### src/rtl/parity_chk_gen_multi_if.sv
// Bus bundle for parity_chk_gen_multi: per-channel beats, parity in/out and error status.
// master drives beats and controls; slave is the parity block.
interface parity_chk_gen_multi_if #(
    parameter int NUM_CH = 4,
    parameter int DATA_W = 64,
    parameter int PAR_W  = 8,
    parameter int CNT_W  = 8
);
    logic [NUM_CH-1:0]        CH_VALID;
    logic [NUM_CH*DATA_W-1:0] CH_DATA;
    logic [NUM_CH*PAR_W-1:0]  CH_PAR_IN;
    logic [NUM_CH*PAR_W-1:0]  CH_PAR_OUT;
    logic [NUM_CH-1:0]        CH_PAR_VLD;
    logic                     ENERR;
    logic [NUM_CH-1:0]        FIERR;
    logic                     ERR_CLR;
    logic [NUM_CH-1:0]        ERR_PULSE;
    logic [NUM_CH-1:0]        ERR_STICKY;
    logic                     ERR_B;
    logic [CNT_W-1:0]         ERR_CNT;
    logic                     FIRST_ERR_VLD;
    logic [3:0]               FIRST_ERR_CH;

    modport master (
        output CH_VALID, CH_DATA, CH_PAR_IN, ENERR, FIERR, ERR_CLR,
        input  CH_PAR_OUT, CH_PAR_VLD, ERR_PULSE, ERR_STICKY, ERR_B, ERR_CNT,
               FIRST_ERR_VLD, FIRST_ERR_CH
    );
    modport slave (
        input  CH_VALID, CH_DATA, CH_PAR_IN, ENERR, FIERR, ERR_CLR,
        output CH_PAR_OUT, CH_PAR_VLD, ERR_PULSE, ERR_STICKY, ERR_B, ERR_CNT,
               FIRST_ERR_VLD, FIRST_ERR_CH
    );
endinterface

### src/rtl/parity_chk_gen_multi.sv
// Multi-channel group parity generator/checker with fault injection and shared error status.
// Each channel is one parity_chk_gen_lane; status aggregation lives in the top.
module parity_chk_gen_lane #(
    parameter int DATA_W = 64,
    parameter int GRP_W  = 8,
    parameter int PAR_W  = DATA_W / GRP_W,
    parameter bit ODD    = 1'b0,
    parameter bit GEN    = 1'b0
) (
    input  logic              ACLK,
    input  logic              RESETN_ACLK,
    input  logic              valid,
    input  logic [DATA_W-1:0] data,
    input  logic [PAR_W-1:0]  par_in,
    input  logic              enerr,
    input  logic              fierr,
    output logic [PAR_W-1:0]  par_out,
    output logic              par_vld,
    output logic              err_pulse
);
    logic             fierr_q, arm, inj;
    logic [PAR_W-1:0] p;

    // An armed injection is consumed by the next beat even when reporting is disabled.
    assign inj = arm & valid;

    always_comb begin
        p = '0;
        for (int g = 0; g < PAR_W; g++)
            p[g] = (^data[g*GRP_W +: GRP_W]) ^ ODD;
        p[0] = p[0] ^ inj;
    end

    always_ff @(posedge ACLK or negedge RESETN_ACLK) begin
        if (!RESETN_ACLK) begin
            fierr_q   <= 1'b0;
            arm       <= 1'b0;
            par_out   <= '0;
            par_vld   <= 1'b0;
            err_pulse <= 1'b0;
        end else begin
            fierr_q <= fierr;
            if (inj)
                arm <= 1'b0;
            else if (fierr && !fierr_q)
                arm <= 1'b1;
            if (GEN && valid)
                par_out <= p;
            par_vld   <= GEN && valid;
            err_pulse <= valid && enerr && (GEN ? inj : (|(p ^ par_in)));
        end
    end
endmodule

module parity_chk_gen_multi #(
    parameter int               NUM_CH = 4,
    parameter int               DATA_W = 64,
    parameter int               GRP_W  = 8,
    parameter bit               ODD    = 1'b0,
    parameter logic [NUM_CH-1:0] CH_GEN = '0,
    parameter int               CNT_W  = 8
) (
    input logic                   ACLK,
    input logic                   RESETN_ACLK,
    parity_chk_gen_multi_if.slave bus
);
    localparam int               PAR_W   = DATA_W / GRP_W;
    localparam logic [CNT_W-1:0] CNT_MAX = '1;

    logic [NUM_CH-1:0][PAR_W-1:0] par_out;
    logic [NUM_CH-1:0]            par_vld, err_pulse, sticky;
    logic [CNT_W-1:0]             cnt;
    logic                         first_vld, any_err;
    logic [3:0]                   first_ch, first_idx;

    for (genvar c = 0; c < NUM_CH; c++) begin : g_lane
        parity_chk_gen_lane #(
            .DATA_W(DATA_W), .GRP_W(GRP_W), .PAR_W(PAR_W), .ODD(ODD), .GEN(CH_GEN[c])
        ) u_lane (
            .ACLK       (ACLK),
            .RESETN_ACLK(RESETN_ACLK),
            .valid      (bus.CH_VALID[c]),
            .data       (bus.CH_DATA[c*DATA_W +: DATA_W]),
            .par_in     (bus.CH_PAR_IN[c*PAR_W +: PAR_W]),
            .enerr      (bus.ENERR),
            .fierr      (bus.FIERR[c]),
            .par_out    (par_out[c]),
            .par_vld    (par_vld[c]),
            .err_pulse  (err_pulse[c])
        );
    end

    assign any_err = |err_pulse;

    always_comb begin
        first_idx = '0;
        for (int c = NUM_CH - 1; c >= 0; c--)
            if (err_pulse[c]) first_idx = 4'(c);
    end

    // A pulse landing in the same cycle as ERR_CLR survives the clear.
    always_ff @(posedge ACLK or negedge RESETN_ACLK) begin
        if (!RESETN_ACLK) begin
            sticky    <= '0;
            cnt       <= '0;
            first_vld <= 1'b0;
            first_ch  <= '0;
        end else begin
            sticky <= (bus.ERR_CLR ? '0 : sticky) | err_pulse;
            if (bus.ERR_CLR)
                cnt <= any_err ? CNT_W'(1) : '0;
            else if (any_err && cnt != CNT_MAX)
                cnt <= cnt + 1'b1;
            if (bus.ERR_CLR) begin
                first_vld <= any_err;
                first_ch  <= any_err ? first_idx : 4'd0;
            end else if (!first_vld && any_err) begin
                first_vld <= 1'b1;
                first_ch  <= first_idx;
            end
        end
    end

    assign bus.CH_PAR_OUT    = par_out;
    assign bus.CH_PAR_VLD    = par_vld;
    assign bus.ERR_PULSE     = err_pulse;
    assign bus.ERR_STICKY    = sticky;
    assign bus.ERR_B         = ~|sticky;
    assign bus.ERR_CNT       = cnt;
    assign bus.FIRST_ERR_VLD = first_vld;
    assign bus.FIRST_ERR_CH  = first_ch;
endmodule

### src/flat_wrapper.sv
// flat-port wrapper written by rule: the top's interface ports become plain ports
module parity_chk_gen_multi_flat 
#(
    parameter int               NUM_CH = 4,
    parameter int               DATA_W = 64,
    parameter int               GRP_W  = 8,
    parameter bit               ODD    = 1'b0,
    parameter logic [NUM_CH-1:0] CH_GEN = '0,
    parameter int               CNT_W  = 8
)
  (ACLK, RESETN_ACLK, bus_CH_VALID, bus_CH_DATA, bus_CH_PAR_IN, bus_ENERR, bus_FIERR, bus_ERR_CLR, bus_CH_PAR_OUT, bus_CH_PAR_VLD, bus_ERR_PULSE, bus_ERR_STICKY, bus_ERR_B, bus_ERR_CNT, bus_FIRST_ERR_VLD, bus_FIRST_ERR_CH);
  parity_chk_gen_multi_if #(.NUM_CH(NUM_CH), .DATA_W(DATA_W), .PAR_W(8), .CNT_W(CNT_W)) bus_i ();
  input logic ACLK;
  input logic RESETN_ACLK;
  input wire logic [$bits(bus_i.CH_VALID)-1:0] bus_CH_VALID;
  input wire logic [$bits(bus_i.CH_DATA)-1:0] bus_CH_DATA;
  input wire logic [$bits(bus_i.CH_PAR_IN)-1:0] bus_CH_PAR_IN;
  input wire logic [$bits(bus_i.ENERR)-1:0] bus_ENERR;
  input wire logic [$bits(bus_i.FIERR)-1:0] bus_FIERR;
  input wire logic [$bits(bus_i.ERR_CLR)-1:0] bus_ERR_CLR;
  output wire logic [$bits(bus_i.CH_PAR_OUT)-1:0] bus_CH_PAR_OUT;
  output wire logic [$bits(bus_i.CH_PAR_VLD)-1:0] bus_CH_PAR_VLD;
  output wire logic [$bits(bus_i.ERR_PULSE)-1:0] bus_ERR_PULSE;
  output wire logic [$bits(bus_i.ERR_STICKY)-1:0] bus_ERR_STICKY;
  output wire logic [$bits(bus_i.ERR_B)-1:0] bus_ERR_B;
  output wire logic [$bits(bus_i.ERR_CNT)-1:0] bus_ERR_CNT;
  output wire logic [$bits(bus_i.FIRST_ERR_VLD)-1:0] bus_FIRST_ERR_VLD;
  output wire logic [$bits(bus_i.FIRST_ERR_CH)-1:0] bus_FIRST_ERR_CH;
  assign bus_i.CH_VALID = bus_CH_VALID;
  assign bus_i.CH_DATA = bus_CH_DATA;
  assign bus_i.CH_PAR_IN = bus_CH_PAR_IN;
  assign bus_i.ENERR = bus_ENERR;
  assign bus_i.FIERR = bus_FIERR;
  assign bus_i.ERR_CLR = bus_ERR_CLR;
  assign bus_CH_PAR_OUT = bus_i.CH_PAR_OUT;
  assign bus_CH_PAR_VLD = bus_i.CH_PAR_VLD;
  assign bus_ERR_PULSE = bus_i.ERR_PULSE;
  assign bus_ERR_STICKY = bus_i.ERR_STICKY;
  assign bus_ERR_B = bus_i.ERR_B;
  assign bus_ERR_CNT = bus_i.ERR_CNT;
  assign bus_FIRST_ERR_VLD = bus_i.FIRST_ERR_VLD;
  assign bus_FIRST_ERR_CH = bus_i.FIRST_ERR_CH;
  parity_chk_gen_multi #(.NUM_CH(NUM_CH), .DATA_W(DATA_W), .GRP_W(GRP_W), .ODD(ODD), .CH_GEN(CH_GEN), .CNT_W(CNT_W)) u_core (.ACLK(ACLK), .RESETN_ACLK(RESETN_ACLK), .bus(bus_i));
endmodule
### config.mk
export PLATFORM = ihp-sg13g2
export DESIGN_NAME = parity_chk_gen_multi_flat
export DESIGN_NICKNAME = d
export VERILOG_FILES = /design/src/rtl/parity_chk_gen_multi_if.sv /design/src/rtl/parity_chk_gen_multi.sv /design/src/flat_wrapper.sv
export SDC_FILE = /design/constraint.sdc
export NUM_CORES = 1
export LEC_CHECK = 0
export BUFFER_PORTS_ARGS = -buffer_cell sg13g2_buf_2
export CORE_ASPECT_RATIO = 0.75
export CORE_MARGIN = 24
export CORE_UTILIZATION = 41
export CTS_CLUSTER_DIAMETER = 120
export DETAILED_ROUTE_END_ITERATION = 12
export GPL_TIMING_DRIVEN = 0
export HOLD_SLACK_MARGIN = 0.15
export PLACE_DENSITY = 0.83
export SETUP_SLACK_MARGIN = 0.02
export SYNTH_ARGS = -nofsm -noshare
export SYNTH_HDL_FRONTEND = slang
export SYNTH_SLANG_ARGS = --single-unit
export TNS_END_PERCENT = 20
### constraint.sdc
create_clock -name ACLK -period 1.3 [get_ports ACLK]
set_input_delay 0.13 -clock ACLK [delete_from_list [all_inputs] [get_ports ACLK]]
set_output_delay 0.13 -clock ACLK [all_outputs]
set_load 0.03 [all_outputs]
### ihp-sg13g2_excerpts/config.mk
# Some lines of ihp-sg13g2/config.mk
# A value set with ?= is a default, which the design's own settings replace.
export DONT_USE_CELLS += \
sg13g2_lgcp_1 \
sg13g2_sighold \
sg13g2_slgcp_1 \
sg13g2_dfrbp_2
export IO_PLACER_V ?= Metal2
export IO_PLACER_H ?= Metal3
export MIN_ROUTING_LAYER    ?= Metal2
export MAX_ROUTING_LAYER    ?= Metal5
### ihp-sg13g2_excerpts/tech.lef
# Some lines of ihp-sg13g2/lef/sg13g2_tech.lef
LAYER Metal1
  TYPE ROUTING ;
  DIRECTION HORIZONTAL ;
  PITCH 0.42 ;
  WIDTH 0.16 ;
END Metal1
LAYER Metal2
  TYPE ROUTING ;
  DIRECTION VERTICAL ;
  PITCH 0.48 ;
  WIDTH 0.20 ;
END Metal2
LAYER Metal3
  TYPE ROUTING ;
  DIRECTION HORIZONTAL ;
  PITCH 0.42 ;
  WIDTH 0.20 ;
END Metal3
LAYER Metal4
  TYPE ROUTING ;
  DIRECTION VERTICAL ;
  PITCH 0.48 ;
  WIDTH 0.20 ;
END Metal4
LAYER Metal5
  TYPE ROUTING ;
  DIRECTION HORIZONTAL ;
  PITCH 0.42 ;
  WIDTH 0.20 ;
END Metal5
# Some lines of ihp-sg13g2/lef/sg13g2_stdcell.lef
SITE CoreSite
  CLASS CORE ;
  SIZE 0.48 BY 3.78 ;
END CoreSite
### ihp-sg13g2_excerpts/setRC.tcl
# Some lines of ihp-sg13g2/setRC.tcl
# Resistance in kohm and capacitance in pF, per um of wire. Final timing uses extracted values instead.
set_layer_rc -layer Metal2 -resistance 2.53519E-03 -capacitance 1.69121E-04
set_layer_rc -layer Metal3 -resistance 1.54329E-03 -capacitance 1.82832E-04
set_layer_rc -layer Metal4 -resistance 6.31424E-04 -capacitance 1.66454E-04
set_layer_rc -layer Metal5 -resistance 6.84051E-04 -capacitance 8.57431E-05
set_wire_rc -signal -resistance 2.07259E-03 -capacitance 1.73072E-04
set_wire_rc -clock -resistance 2.48603E-03 -capacitance 1.44812E-04
### ihp-sg13g2_excerpts/cells.lib
/* Excerpt of the cell library that the flow read, with its values unchanged. It holds, for a
   selection of cell families, the type with the most instances after synthesis of the first run.
   Some cells of the worst setup path after layout of the first run are included. Delay tables are
   given for some arcs of that path, cut to the rows and columns near its slews and loads.
   Everything else is left out. */
/* ihp-sg13g2/lib/sg13g2_stdcell_typ_1p20V_25C.lib */
library (sg13g2_stdcell_typ_1p20V_25C) {
  delay_model : table_lookup;
  capacitive_load_unit (1,pf);
  leakage_power_unit : "1pW";
  time_unit : "1ns";
  voltage_unit : "1V";
  input_threshold_pct_fall : 50;
  input_threshold_pct_rise : 50;
  nom_temperature : 25;
  nom_voltage : 1.2;
  output_threshold_pct_fall : 50;
  output_threshold_pct_rise : 50;
  slew_lower_threshold_pct_fall : 20;
  slew_lower_threshold_pct_rise : 20;
  slew_upper_threshold_pct_fall : 80;
  slew_upper_threshold_pct_rise : 80;
  operating_conditions (sg13g2_stdcell_typ_1p20V_25C) {
    process : 1;
    temperature : 25;
    voltage : 1.2;
  }
  lu_table_template (TIMING_DELAY_7x7ds1) {
    variable_1 : input_net_transition;
    variable_2 : total_output_net_capacitance;
  }
  cell (sg13g2_a21oi_1) {
    area : 9.072;
    pin (Y) {
      direction : "output";
      function : "!((A1*A2)+B1)";
      timing () {
        related_pin : "A2";
        timing_sense : negative_unate;
        timing_type : combinational;
        cell_rise (TIMING_DELAY_7x7ds1) {
          index_1 ("0.0186, 0.0966");
          index_2 ("0.001, 0.0234, 0.039");
          values ( \
            "0.0549455, 0.186451, 0.276798", \
            "0.0831245, 0.219637, 0.310125" \
          );
        }
      }
    }
    pin (A1) {
      direction : "input";
      capacitance : 0.00301392;
    }
    pin (A2) {
      direction : "input";
      capacitance : 0.00304949;
    }
    pin (B1) {
      direction : "input";
      capacitance : 0.00287829;
    }
  }
  cell (sg13g2_buf_1) {
    area : 7.2576;
    cell_leakage_power : 110.317;
    pin (X) {
      direction : "output";
      function : "A";
      timing () {
        related_pin : "A";
        timing_sense : positive_unate;
        timing_type : combinational;
        cell_fall (TIMING_DELAY_7x7ds1) {
          index_1 ("0.0186, 0.0966");
          index_2 ("0.0234, 0.039");
          values ( \
            "0.107891, 0.142774", \
            "0.142136, 0.177085" \
          );
        }
      }
    }
    pin (A) {
      direction : "input";
      capacitance : 0.00226339;
    }
  }
  cell (sg13g2_dfrbpq_1) {
    area : 48.9888;
    cell_leakage_power : 510.516;
    pin (Q) {
      direction : "output";
      function : "IQ";
    }
    pin (CLK) {
      direction : "input";
      capacitance : 0.00276968;
    }
    pin (D) {
      direction : "input";
      capacitance : 0.00141962;
    }
    pin (RESET_B) {
      direction : "input";
      capacitance : 0.00508666;
    }
    ff (IQ,IQN) {
      clear : "RESET_B'";
      clocked_on : "CLK";
      next_state : "D";
    }
  }
  cell (sg13g2_inv_1) {
    area : 5.4432;
    pin (Y) {
      direction : "output";
      function : "!(A)";
      timing () {
        related_pin : "A";
        timing_sense : negative_unate;
        timing_type : combinational;
        cell_rise (TIMING_DELAY_7x7ds1) {
          index_1 ("0.0966, 0.174");
          index_2 ("0.0234, 0.039, 0.0648");
          values ( \
            "0.127379, 0.172342, 0.243951", \
            "0.16103, 0.211237, 0.285953" \
          );
        }
      }
    }
    pin (A) {
      direction : "input";
      capacitance : 0.00286745;
    }
  }
  cell (sg13g2_nand2_1) {
    area : 7.2576;
    pin (Y) {
      direction : "output";
      function : "!(A*B)";
      timing () {
        related_pin : "A";
        timing_sense : negative_unate;
        timing_type : combinational;
        cell_fall (TIMING_DELAY_7x7ds1) {
          index_1 ("0.0966, 0.174");
          index_2 ("0.001, 0.0234");
          values ( \
            "0.0529312, 0.165599", \
            "0.0657727, 0.201198" \
          );
        }
      }
    }
    pin (A) {
      direction : "input";
      capacitance : 0.00288593;
    }
    pin (B) {
      direction : "input";
      capacitance : 0.00297812;
    }
  }
  cell (sg13g2_nor3_1) {
    area : 9.072;
    pin (Y) {
      direction : "output";
      function : "!(A+B+C)";
      timing () {
        related_pin : "C";
        timing_sense : negative_unate;
        timing_type : combinational;
        cell_fall (TIMING_DELAY_7x7ds1) {
          index_1 ("0.0186, 0.0966");
          index_2 ("0.001, 0.0234");
          values ( \
            "0.0238641, 0.073307", \
            "0.0474234, 0.119443" \
          );
        }
      }
    }
    pin (A) {
      direction : "input";
      capacitance : 0.00301098;
    }
    pin (B) {
      direction : "input";
      capacitance : 0.00302226;
    }
    pin (C) {
      direction : "input";
      capacitance : 0.00289876;
    }
  }
  cell (sg13g2_xnor2_1) {
    area : 14.5152;
    cell_leakage_power : 194.767;
    pin (Y) {
      direction : "output";
      function : "!(A^B)";
    }
    pin (A) {
      direction : "input";
      capacitance : 0.00562179;
    }
    pin (B) {
      direction : "input";
      capacitance : 0.00508831;
    }
  }
}
* Yosys cells after proc, flatten, opt, wreduce, memory -nomap -nowiden
Index checks and enable logic that the tools add are counted.
** Operators by class
- Add/sub/neg operators :: 1
- Eq/ne operators :: 1
- Multiplexer cells :: 21
- Bitwise operators :: 13
- Reduce and logical (&&, ||, !) cells :: 64
** Operators by type and width (number)
- parity 8 bit :: 32
- OR reduction 8 bit :: 4
- XOR 8 bit :: 4
- 2-to-1 mux 4 bit :: 7
- 2-to-1 mux 8 bit :: 2
- logical AND 1 bit :: 14
- nonzero test 2 bit :: 6
- 2-to-1 mux 1 bit :: 11
- adder 8 x 1 -> 8 bit (second input constant) :: 1
- inequality test 8 bit (second input constant) :: 1
- OR reduction 4 bit :: 2
- logical NOT 1 bit :: 6
- bitwise AND 1 bit :: 4
- bitwise OR 4 bit :: 1
- XOR 1 bit :: 4
- 2-to-1 mux 2 bit :: 1
** Storage, ports and cells
- Bits in registers :: 29
- Input port bits :: 300
- Output and inout port bits :: 58
- Logic and storage cells :: 116

* Depth between registers and ports, before layout
Gate-level depths: netlist of the first run.
- Depth in word-level cells :: 6
- Mapped depth :: 6

* Modules after synthesis
A second synthesis of the first run with hierarchy kept.
** Second synthesis, totals
- Cells, all modules :: 420
- Area total of the unflattened synthesis :: 6283.2 um^2
** By module, submodules not included
- parity_chk_gen_lane :: times used 4, cells an instance 86, area each 1235.6 um^2
- parity_chk_gen_multi :: times used 1, cells an instance 76, area each 1340.8 um^2

* Worst setup path after synthesis of the first run
OpenSTA, ideal clock, no wires.
- Path type :: flip-flop to flip-flop
- Start point :: register u_core.cnt[3] (netlist: u_core.bus.ERR_CNT[3])
- End point :: register u_core.cnt[2] (netlist: u_core.bus.ERR_CNT[2])
- Setup time :: 0.120 ns
- Data arrival time :: 0.867 ns
- Path slack :: 0.313 ns
- Stages on the path, launching flop included :: 7
- Path through :: dfrbpq_1 and3_1 and3_1 a21oi_1 nand3_1 xor2_1 nor2_1
** On the way
- Word-level cells in the longest chain between the ends :: 3
** RTL lines
- from (decl) :: RTL line parity_chk_gen_multi.sv:72 : logic [CNT_W-1:0] cnt;
- from (signal assigned) :: RTL line parity_chk_gen_multi.sv:111 : cnt <= any_err ? CNT_W'(1) : '0;
- from (signal assigned) :: RTL line parity_chk_gen_multi.sv:113 : cnt <= cnt + 1'b1;
- inequality test 8 bit :: RTL line parity_chk_gen_multi.sv:112 : else if (any_err && cnt != CNT_MAX)
- logical AND 1 bit :: RTL line parity_chk_gen_multi.sv:112
- nonzero test 2 bit (no line)
No other way between the ends.
A chain may end at the register's enable or synchronous reset.

* Worst setup path after layout of the first run
- Start point :: input bus_ERR_CLR
- End point :: register u_core.first_ch[1] (netlist: u_core.bus.FIRST_ERR_CH[1])
** On the way
- Word-level cells in the longest chain between the ends :: 1
- Elaborated cells on any way between the ends :: 2
- Those cells by class :: mux: 1; reduce/logical: 1
** RTL lines
- from (decl) :: RTL line flat_wrapper.sv:20 : input wire logic [$bits(bus_i.ERR_CLR)-1:0] bus_ERR_CLR;
- 2-to-1 mux 4 bit / nonzero test 2 bit (equally long branches)
- to (signal assigned) :: RTL line parity_chk_gen_multi.sv:116 : first_ch <= any_err ? first_idx : 4'd0;
- to (signal assigned) :: RTL line parity_chk_gen_multi.sv:119 : first_ch <= first_idx;
- to (decl) :: RTL line parity_chk_gen_multi.sv:74 : logic [3:0] first_ch, first_idx;
Several ways; a longest one is shown, not always the timed one.

* The excerpt's cells in the synthesized netlist of the first run
** Instances and area
- xnor2_1 :: number 209, area 3033.7 um^2
- buf_1 :: number 42, area 304.8 um^2
- dfrbpq_1 :: number 27, area 1322.7 um^2
- nand2_1 :: number 12, area 87.1 um^2
- a21oi_1 :: number 8, area 72.6 um^2
- inv_1 :: number 3, area 16.3 um^2
- nor3_1 :: number 1, area 9.1 um^2
- types not in the excerpt (16) :: number 109, area 1359.0 um^2
- total :: number 411, area 6205.2 um^2

* Worst setup path after layout of the first run, arc by arc
Extracted parasitics: loads include the wires, and delays are computed at the effective capacitance, not at the whole load.
** Start of the path
- Path type :: input port to flip-flop
- Arrival at the input port :: 0.1300 ns
** Arc by arc
- dlygate4sd3_1 :: pins A->X, transitions fall->fall, input wire delay 0.0001 ns, input transition 0.0002 ns, fanout 1, load capacitance 0.0074 pF, cell delay 0.3710 ns, arrival at the output 0.5011 ns
- buf_2 :: pins A->X, transitions fall->fall, input wire delay 0.0001 ns, input transition 0.0491 ns, fanout 3, load capacitance 0.0136 pF, cell delay 0.0922 ns, arrival at the output 0.5934 ns
- buf_1 :: pins A->X, transitions fall->fall, input wire delay 0.0002 ns, input transition 0.0337 ns, fanout 8, load capacitance 0.0366 pF, cell delay 0.1436 ns, arrival at the output 0.7372 ns
- inv_1 :: pins A->Y, transitions fall->rise, input wire delay 0.0004 ns, input transition 0.1184 ns, fanout 6, load capacitance 0.0249 pF, cell delay 0.1412 ns, arrival at the output 0.8788 ns
- nand2_1 :: pins A->Y, transitions rise->fall, input wire delay 0.0002 ns, input transition 0.1181 ns, fanout 2, load capacitance 0.0090 pF, cell delay 0.0988 ns, arrival at the output 0.9778 ns
- a21oi_1 :: pins A2->Y, transitions fall->rise, input wire delay 0.0000 ns, input transition 0.0761 ns, fanout 1, load capacitance 0.0044 pF, cell delay 0.0961 ns, arrival at the output 1.0739 ns
- nor3_1 :: pins C->Y, transitions rise->fall, input wire delay 0.0000 ns, input transition 0.0668 ns, fanout 1, load capacitance 0.0037 pF, cell delay 0.0461 ns, arrival at the output 1.1201 ns
- a21o_1 :: pins B1->X, transitions fall->fall, input wire delay 0.0000 ns, input transition 0.0425 ns, fanout 1, load capacitance 0.0020 pF, cell delay 0.1029 ns, arrival at the output 1.2230 ns
** At the end point
- Data arrival time :: 1.2230 ns
- Required time :: 1.3303 ns
- Path slack :: 0.1074 ns

==> results of run 1 <==
==> registers in the layout (all words and copies together), names as in the netlist <==
register,flops
u_core.bus.ERR_CNT,8
u_core.bus.ERR_STICKY,4
u_core.g_lane.u_lane.arm,4
u_core.g_lane.u_lane.err_pulse,4
u_core.g_lane.u_lane.fierr_q,4
u_core.bus.FIRST_ERR_CH,2
u_core.bus.FIRST_ERR_VLD,1
==> how the worst max path moves through the flow <==
| stage | cells past startpoint | slack (ns) | end | start |
|---|---|---|---|---|
| after floorplan | 6 | 0.31 | u_core.bus.ERR_CNT[2] | u_core.bus.ERR_CNT[3] |
| after global placement | 7 | 0.1 | u_core.g_lane[0].u_lane.err_pulse | bus_CH_DATA[57] |
| after detailed placement | 7 | 0.08 | u_core.g_lane[0].u_lane.err_pulse | bus_CH_DATA[57] |
| after CTS | 8 | 0.05 | u_core.g_lane[3].u_lane.err_pulse | bus_CH_VALID[3] |
| after global routing | 8 | 0.03 | u_core.bus.FIRST_ERR_CH[1] | bus_ERR_CLR |
| final | 8 | 0.11 | u_core.bus.FIRST_ERR_CH[1] | bus_ERR_CLR |
==> cell usage in the layout (no fill, tap or decap), drive strengths merged <==
master         n
tielo         38
nor4          10
nand3b         1
nor2           9
o21ai          6
a21oi          8
dfrbpq        27
or2            1
dlygate4sd3    6
xor2          56
nor3           1
xnor2        209
nand2b         9
nor2b          3
nand2         12
a21o           5
and3           3
inv            4
mux2           2
nand3          2
buf          371
==> worst min-delay path, delay by kind of cell <==
| kind | cells | cell delay (ns) |
|---|---|---|
| AOI/OAI and AO/OA | 1 | 0.03 |
| buffers and inverters | 1 | 0.07 |
| and+or+nand+nor | 1 | 0.04 |
==> what timing repair did <==
| action | 4_1_cts | 5_1_grt |
|---|---|---|
| resized for setup | 0 | 1 |
| endpoints found under the setup margin | 0 | 1 |
| hold buffers | 6 | 0 |
| hold endpoints to repair | 6 | 0 |
==> metal layers <==
| metal | global-route usage | up-vias | routed length (µm) |
|---|---|---|---|
| Metal2 | 0.281 | 1502 | 14400 |
| Metal4 | 0.00122 | 0 | 325 |
| Metal5 | 0 | - | 0 |
| Metal1 | - | 1968 | - |
| Metal3 | 0.142 | 38 | 8890 |
==> layout make-up <==
type,count,area share
clock inverter,1,0.000565
timing repair buffer,329,0.314
buffer,43,0.0326
tie,38,0.0286
clock buffer,5,0.0123
multi-input combinational,337,0.473
sequential,27,0.137
inverter,3,0.00170
==> where the power goes <==
group | total [mW] | internal (mW) | switching [mW]
Combinational | 1.50 | 0.817 | 0.686
Clock | 0.482 | 0.286 | 0.196
Sequential | 1.23 | 1.19 | 0.0367
Total | 3.22 | 2.30 | 0.918
==> cells by family (layout without fill, tap and decap cells) <==
| family | count (synthesis) | count (layout) | share of synthesized area |
|---|---|---|---|
| other | 1 | 38 | 0.00117 |
| buffers and inverters | 46 | 381 | 0.0532 |
| AOI/OAI and AO/OA | 19 | 19 | 0.0307 |
| and+or+nand+nor | 51 | 51 | 0.0760 |
| xor gates and xnor gates | 265 | 265 | 0.620 |
| DFF | 27 | 27 | 0.213 |
| muxes | 2 | 2 | 0.00585 |
==> results.txt, run 1 <==
- The run finished with clean final reports.
- Hold is met by 0.156 ns.
* Part of the Yosys area used for sequential elements: 0.213
- Across all layers, the routed design uses 3508 vias.
- Setup violations remaining at the end of the flow were counted as 0.
- Of all cell types, the one taking the most synthesized area is xnor2_1.
- Top cells by instance count after synthesis: xnor2_1, xor2_1, buf_1
- The number of global-route vias before repair is 3794.
* Final antenna-violating net count: 0
- Worst setup slack before clock tree synthesis: 0.0809 ns
* Startpoint type of the worst setup path: primary input
- On the critical path the largest part of the delay comes from buffers and inverters.
- #FFs+latches synth: 27
* Slack of the critical path: 0.107 ns
* Average vias per placed instance: 4.48
* Deepest clock path buffer count: 2
- Net count, final: 1084
- The endpoint identified for the worst register-to-register timing path is u_core.g_lane[2].u_lane.err_pulse.
* Data required, critical path: 1.33 ns
* Total DRC errors in the routed layout: 0
- Drt wl/cell: 30.1 µm
* Buffers plus inverters on the worst setup path: 4
* # Post-CTS Setup Buffers: 0
- Summing all multi-input logic gate instances after layout gives 4560 µm².
- On the critical path, the stage with the largest delay is an instance of dlygate4sd3_1.
- Normalized max-slew margin: 0.904
- Cell chain of the critical path: dlygate4sd3_1 -> buf_2 -> buf_1 -> inv_1 -> nand2_1 -> a21oi_1 -> nor3_1 -> a21o_1
- Synth-to-layout area growth: 55.1%
- The startpoint identified for the worst register-to-register timing path is u_core.g_lane[2].u_lane.arm.
- The number of clock buffers added by TritonCTS is 5.
* Final worst-path cycle share: 0.917
- Power comes to 3.22 mW.
- The largest single stage delay on the critical path is 0.37 ns.
- After filler insertion, the fill cell instance count of the layout stands at 767.
* Critical path arrival: 1.22 ns
* Clock Pin Slew Worst Setup and Hold Paths: 0.03 ns
* Die extent in x: 190 µm
* Proportion of layout cells with a drive suffix above 1: 0.418
* Count of TritonRoute iterations in the first routing pass: 4
* HP Class: in2reg
- The startpoint identified for the worst hold timing path is bus_CH_VALID[0].
- At the end of the flow the core is filled with cells to 0.666.
- Placed cell count: 771
- The first global-routing pass estimated 32.0 mm of wire.
- Top-level I/O count: 358
* Power density over the cells: 334 nW/µm²
- The initial utilization of the core area, before any placement, comes to 0.429.
* Setup TNS after final layout: 0 ns
- For the pin with the worst max-slew slack, the measured transition is 0.240 ns.
- Final GP Congestion: 0.642
- Cell count of the worst hold path: 3
- Area of all placed cells without fillers: 9630 µm²
* Crit path kind: in2reg
- In this run the worst path has a maximum fanout of 8.
- Die Footprint: 29400 µm²
* Tap cell count: 0
- Leakage dissipation: 369 nW
* Syn avg cell area: 15.1 µm²
* Most used flip-flop cell after synthesis: dfrbpq_1
- VDD sags by at most 9960 µV.
- The detailed router finished its first iteration with 145 violations.
* Dpl hpwl: 21.8 mm
- Maximum capacitance violations: 0
- The final layout contains routed wiring with a total length of 23.6 mm.
- The hold violation total from the final report is 0.
- Port bufs: 318
- TritonCTS built the clock tree.
* Share of Yosys cell area claimed by the top area cell type: 0.489
* Count leader, synth: xnor2_1
* Post-synthesis instance area: 6210 µm²
- For this run, the number of standard cells in the final layout without fillers is 783.
* Worst Hold Endpoint: u_core.g_lane[0].u_lane.err_pulse
- Pins over their fanout limit: 0
- Leading post-synthesis cells by cell area: xnor2_1, dfrbpq_1, xor2_1
- Clock root buffer master: buf_8
- Setup slack of the most critical reg-to-reg path: 0.27 ns
* Initial antenna violation count: 0
* Pin count of the biggest net entering global routing: 9
- The number of pins with negative max-slew slack in the final report came to 0.
- The clock arrives with 0.000939 ns of skew.
- Timing would allow up to 838 MHz.
- The clock reaches the later pin of the worst-skew pair after 0.14 ns.
* Number of core rows: 27
- Total global routing overflow: 0
* Setup repair after global routing missed its margin: false
- Area of the core region: 14500 µm²
* ANT cells: 0
- Endpoint type of the worst setup path: register
- Across every metal layer, demand over resource in global routing totals 0.102.
* Shortest clock period the worst path allows after layout: 1.19 ns
- Synth Warn #: 1
- In this run the number of H-tree levels came out at 2.
- The sequential cells in the finished layout cover a total of 1320 µm².
- The synthesized netlist contains 23 unique library cells.
- The placed instances occupy a cell area of 9390 µm².
- Counting every sink on the clock net gives 27.
- Die height: 155 µm
- Synthesis produced 411 cells.
- Measured in cells, the most critical reg-to-reg path has a length of 6.
No activity file was read; power rests on OpenSTA's default activity.
==> run 2: changes to the inputs <==
--- a/config.mk
+++ b/config.mk
@@ -17,5 +17,6 @@
 export SETUP_SLACK_MARGIN = 0.02
 export SYNTH_ARGS = -nofsm -noshare
 export SYNTH_HDL_FRONTEND = slang
+export SYNTH_HIERARCHICAL = 1
 export SYNTH_SLANG_ARGS = --single-unit
 export TNS_END_PERCENT = 20
==> results.txt, run 2 <==
* Run status: completed
- The HPWL after detailed placement came to 22.3 mm (+2.4%).
- The global routing usage summed across all routing layers was 0.103 (+0.000584).
- The logic gate share of total power is 0.470 (+0.003).
- Maximum net fanout on the critical path: 3 (-5)
* Port bufs: 318 (unchanged)
* Power density over the cells: 333 nW/µm² (-0.44%)
- Count leader, synth: xnor2_1
- Worst path top cell family by delay: buffers and inverters
- The number of vias after detailed routing was 3741 (+6.6%).
* Fin. max-slew vios: 0 (unchanged)
- The CTS sink count came to 27 (unchanged).
- Area after detailed placement: 9460 µm² (+0.68%)
* Clock Pin Slew Worst Setup and Hold Paths: 0.03 ns (about the same)
* Slew @ Worst Pin: 0.274 ns (+0.0340 ns)
- The count of mapped cells out of synthesis is 420 (+2.2%).
- The number of top-level design ports is 358 (unchanged).
- Biggest area consumer among synthesized cells: xnor2_1
* Most common cell after layout, fill and taps aside: buf_2
* Clock network latency to the later pin of the worst-skew pair: 0.14 ns (about the same)
- The core region area is 14500 µm² (+0.68%).
- Most used flip-flop cell after synthesis: dfrbpq_1
- Normalized max-slew margin: 0.891 (-0.0136)
- Critical path's most frequent cell: xnor2_1
- Startpoint type of the worst setup path: primary input
- The number of well-tap cells placed is 0 (unchanged).
- Power dissipated by switching net loads: 0.937 mW (+2.1%)
- The setup total negative slack came to 0 ns (unchanged).
* Maximum capacitance violations: 0 (unchanged)
- Fraction of power consumed by sequential logic: 0.380 (-0.003)
* Cell chain of the critical path: dlygate4sd3_1 -> buf_2 -> nand2_1 -> xor2_1 -> xnor2_1 -> xnor2_1 -> nor4_2 -> a21oi_1
* Setup repair after global routing missed its margin: true
- From synthesis to final layout, the design area changed by 54.7%.
* Wire length reported by the detailed router: 24.1 mm (+2.1%)
- The time the worst path needs with I/O delays and setup came to 1.20 ns (+0.00516 ns).
- Total DRC errors in the routed layout: 0 (unchanged)
- Clock root buffer master: buf_8
- The sequential fraction of the synthesis area is 0.211 (-0.00265).
* Number of flip-flops under the largest register name: 8 (unchanged)
- The final RePlAce weighted congestion is 0.627 (-2.4%).
- Crit path kind: in2reg
- The number of filler cells placed in the layout came to 750 (-2.2%).
* Syn avg cell area: 15.0 µm² (-0.91%)
* Die Footprint: 29600 µm² (+0.90%)
- The synthesized flop and latch total is 27 (unchanged).
- The count of warnings emitted by yosys was 8 (+7).
* Proportion of layout cells with a drive suffix above 1: 0.416 (-0.00170)
* Switching power as a share of total power: 0.290 (+0.00454)
* Delay of the slowest critical-path stage: 0.36 ns (about the same)
- The first-pass GRT wire length is 32.3 mm (+1.2%).
- Post-route clock skew: 0.00204 ns (+0.00110 ns)
* Worst voltage drop across the vdd grid: 3740 µV (-63%)
- Number of core rows: 27 (unchanged)
* Leading post-synthesis cells by cell area: xnor2_1, dfrbpq_1, xor2_1
* Endpoint type of the worst setup path: register
- The worst path required time is 1.32 ns (about the same).
* Drt wl/cell: 30.4 µm (+1.1%)
- The number of nets still failing antenna checks after routing is 0 (unchanged).
- The pin count of the biggest net entering global routing came to 9 (unchanged).
- TritonCTS built the clock tree.
- The count of different cell masters after synthesis was 26 (+13%).
- The max-fanout violation count is 0 (unchanged).
- The achievable clock frequency is 835 MHz (-0.43%).
- The initial antenna violation count came to 0 (unchanged).
- In the layout the commonest cells are buf_2, xnor2_1, xor2_1, buf_1, tielo.
- ANT cells: 0 (unchanged)
- Fraction of power consumed by the clock network: 0.150 (about the same)
- The overall die width was 191 µm (+0.47%).
- Starting density of the core: 0.432 (+0.00247)
- Share of Yosys cell area claimed by the top area cell type: 0.490 (+0.000863)
* Top cells by instance count after synthesis: xnor2_1, xor2_1, buf_1
- The post-CTS setup buffer count came to 0 (unchanged).
- The count of nets after finishing is 1092 (+0.74%).
* Total CTS buffers: 5 (unchanged)
* Final count of negative-setup-slack endpoints: 0 (unchanged)
- Total global routing overflow: 0 (unchanged)
- The total iterations of the first detailed-routing run came to 4 (unchanged).
- Buffers plus inverters on the worst setup path: 2 (-2)
- The average vias per placed instance is 4.73 (+5.6%).
- The vertical die dimension is 155 µm (+0.43%).
- Internal power of the cells: 2.29 mW (-0.14%)
* Final hold vios: 0 (unchanged)
- Vias in the first global route: 4008 (+5.6%)
* Power consumption: 3.23 mW (+0.50%)
- Post-synthesis instance area: 6280 µm² (+1.3%)
* Critical path arrival: 1.22 ns (about the same)
- Initial detailed-routing violation count: 144 (-0.69%)
* Cell with the biggest individual delay on the critical path: dlygate4sd3_1
- HP Class: in2reg
- Area of all placed cells without fillers: 9720 µm² (+0.94%)
- Deepest clock path buffer count: 2 (unchanged)
* Leakage dissipation: 374 nW (+1.2%)
* H-tree level count: 2 (unchanged)
* Final worst-path cycle share: 0.921 (+0.00397)
[run 2: power groups by stage]
stage | clock, mW | sequential, mW | combinational, mW
finish | 0.484 | 1.23 | 1.52
global placement | 0 | 1.24 | 1.42
detailed placement | 0 | 1.24 | 1.47
floorplan | 0 | 1.27 | 0.908
global route | 0.521 | 1.24 | 1.64
CTS | 0.493 | 1.23 | 1.49
[run 2: cells by family after synthesis]
kind of cell / after synthesis / share of synthesized area
mux: 2 / 0.00578
compound gates: 26 / 0.0445
xor+xnor: 260 / 0.601
simple gates: 53 / 0.0806
flops: 27 / 0.211
buf+inv: 47 / 0.0523
other cells: 5 / 0.00578
[run 2: final cells by class]
class | instances | area (µm²) | share of cell area
multi-input cells | 341 | 4620 | 0.475
repair buffers | 332 | 3050 | 0.314
inverters | 8 | 43.5 | 0.00448
clock inverters | 1 | 5.44 | 0.000560
tie cells | 38 | 276 | 0.0284
plain buffers | 39 | 285 | 0.0293
flip-flops and latches | 27 | 1320 | 0.136
clock buffers | 5 | 118 | 0.0121
[run 2: metrics by stage]
stage,hold WS [ns],std cells,setup WS [ns],util
2_1_floorplan,0.162,453,0.335,-
3_3_place_gp,0.228,771,0.0821,0.647
3_5_place_dp,0.229,778,0.0711,0.650
4_1_cts,0.156,791,0.0474,0.666
5_1_grt,0.162,791,0.0275,0.668
6_report,0.155,791,0.102,0.668
[run 2: per-layer routing]
metal / up-vias / GRT usage / routed length, µm
Metal1: 2016 / - / -
Metal2: 1633 / 0.283 / 14600
Metal3: 88 / 0.141 / 8970
Metal4: 4 / 0.00440 / 522
Metal5: - / 0 / 28
[run 2: final timing paths]
path                       cells past startpoint                                 to                   startpoint  slack (ns)
setup reg to reg                               6  u_core/g_lane[1].u_lane/err_pulse  u_core/g_lane[1].u_lane/arm        0.26
hold reg to reg                                1        u_core/g_lane[1].u_lane/arm  u_core/g_lane[1].u_lane/arm        0.29
min in group asynchronous                      3              u_core/bus.ERR_CNT[1]                  RESETN_ACLK        0.44
hold / removal                                 3  u_core/g_lane[1].u_lane/err_pulse              bus_CH_VALID[1]        0.16
max in group asynchronous                      3              u_core/bus.ERR_CNT[0]                  RESETN_ACLK        0.71
setup / recovery                               8  u_core/g_lane[2].u_lane/err_pulse              bus_CH_VALID[2]        0.10
[run 2: what timing repair did]
action,CTS,global route
endpoints found under the hold margin,7,0
hold buffers,7,0
setup endpoints to repair,0,2
resized for setup,0,2
[run 2: worst reg2reg max path, stage delays in order, from the launching register on]
cell	delay, ns
dfrbpq_1	0.20
nand2_1	0.07
xor2_1	0.11
xnor2_1	0.12
xnor2_1	0.12
nor4_1	0.18
a21oi_1	0.11
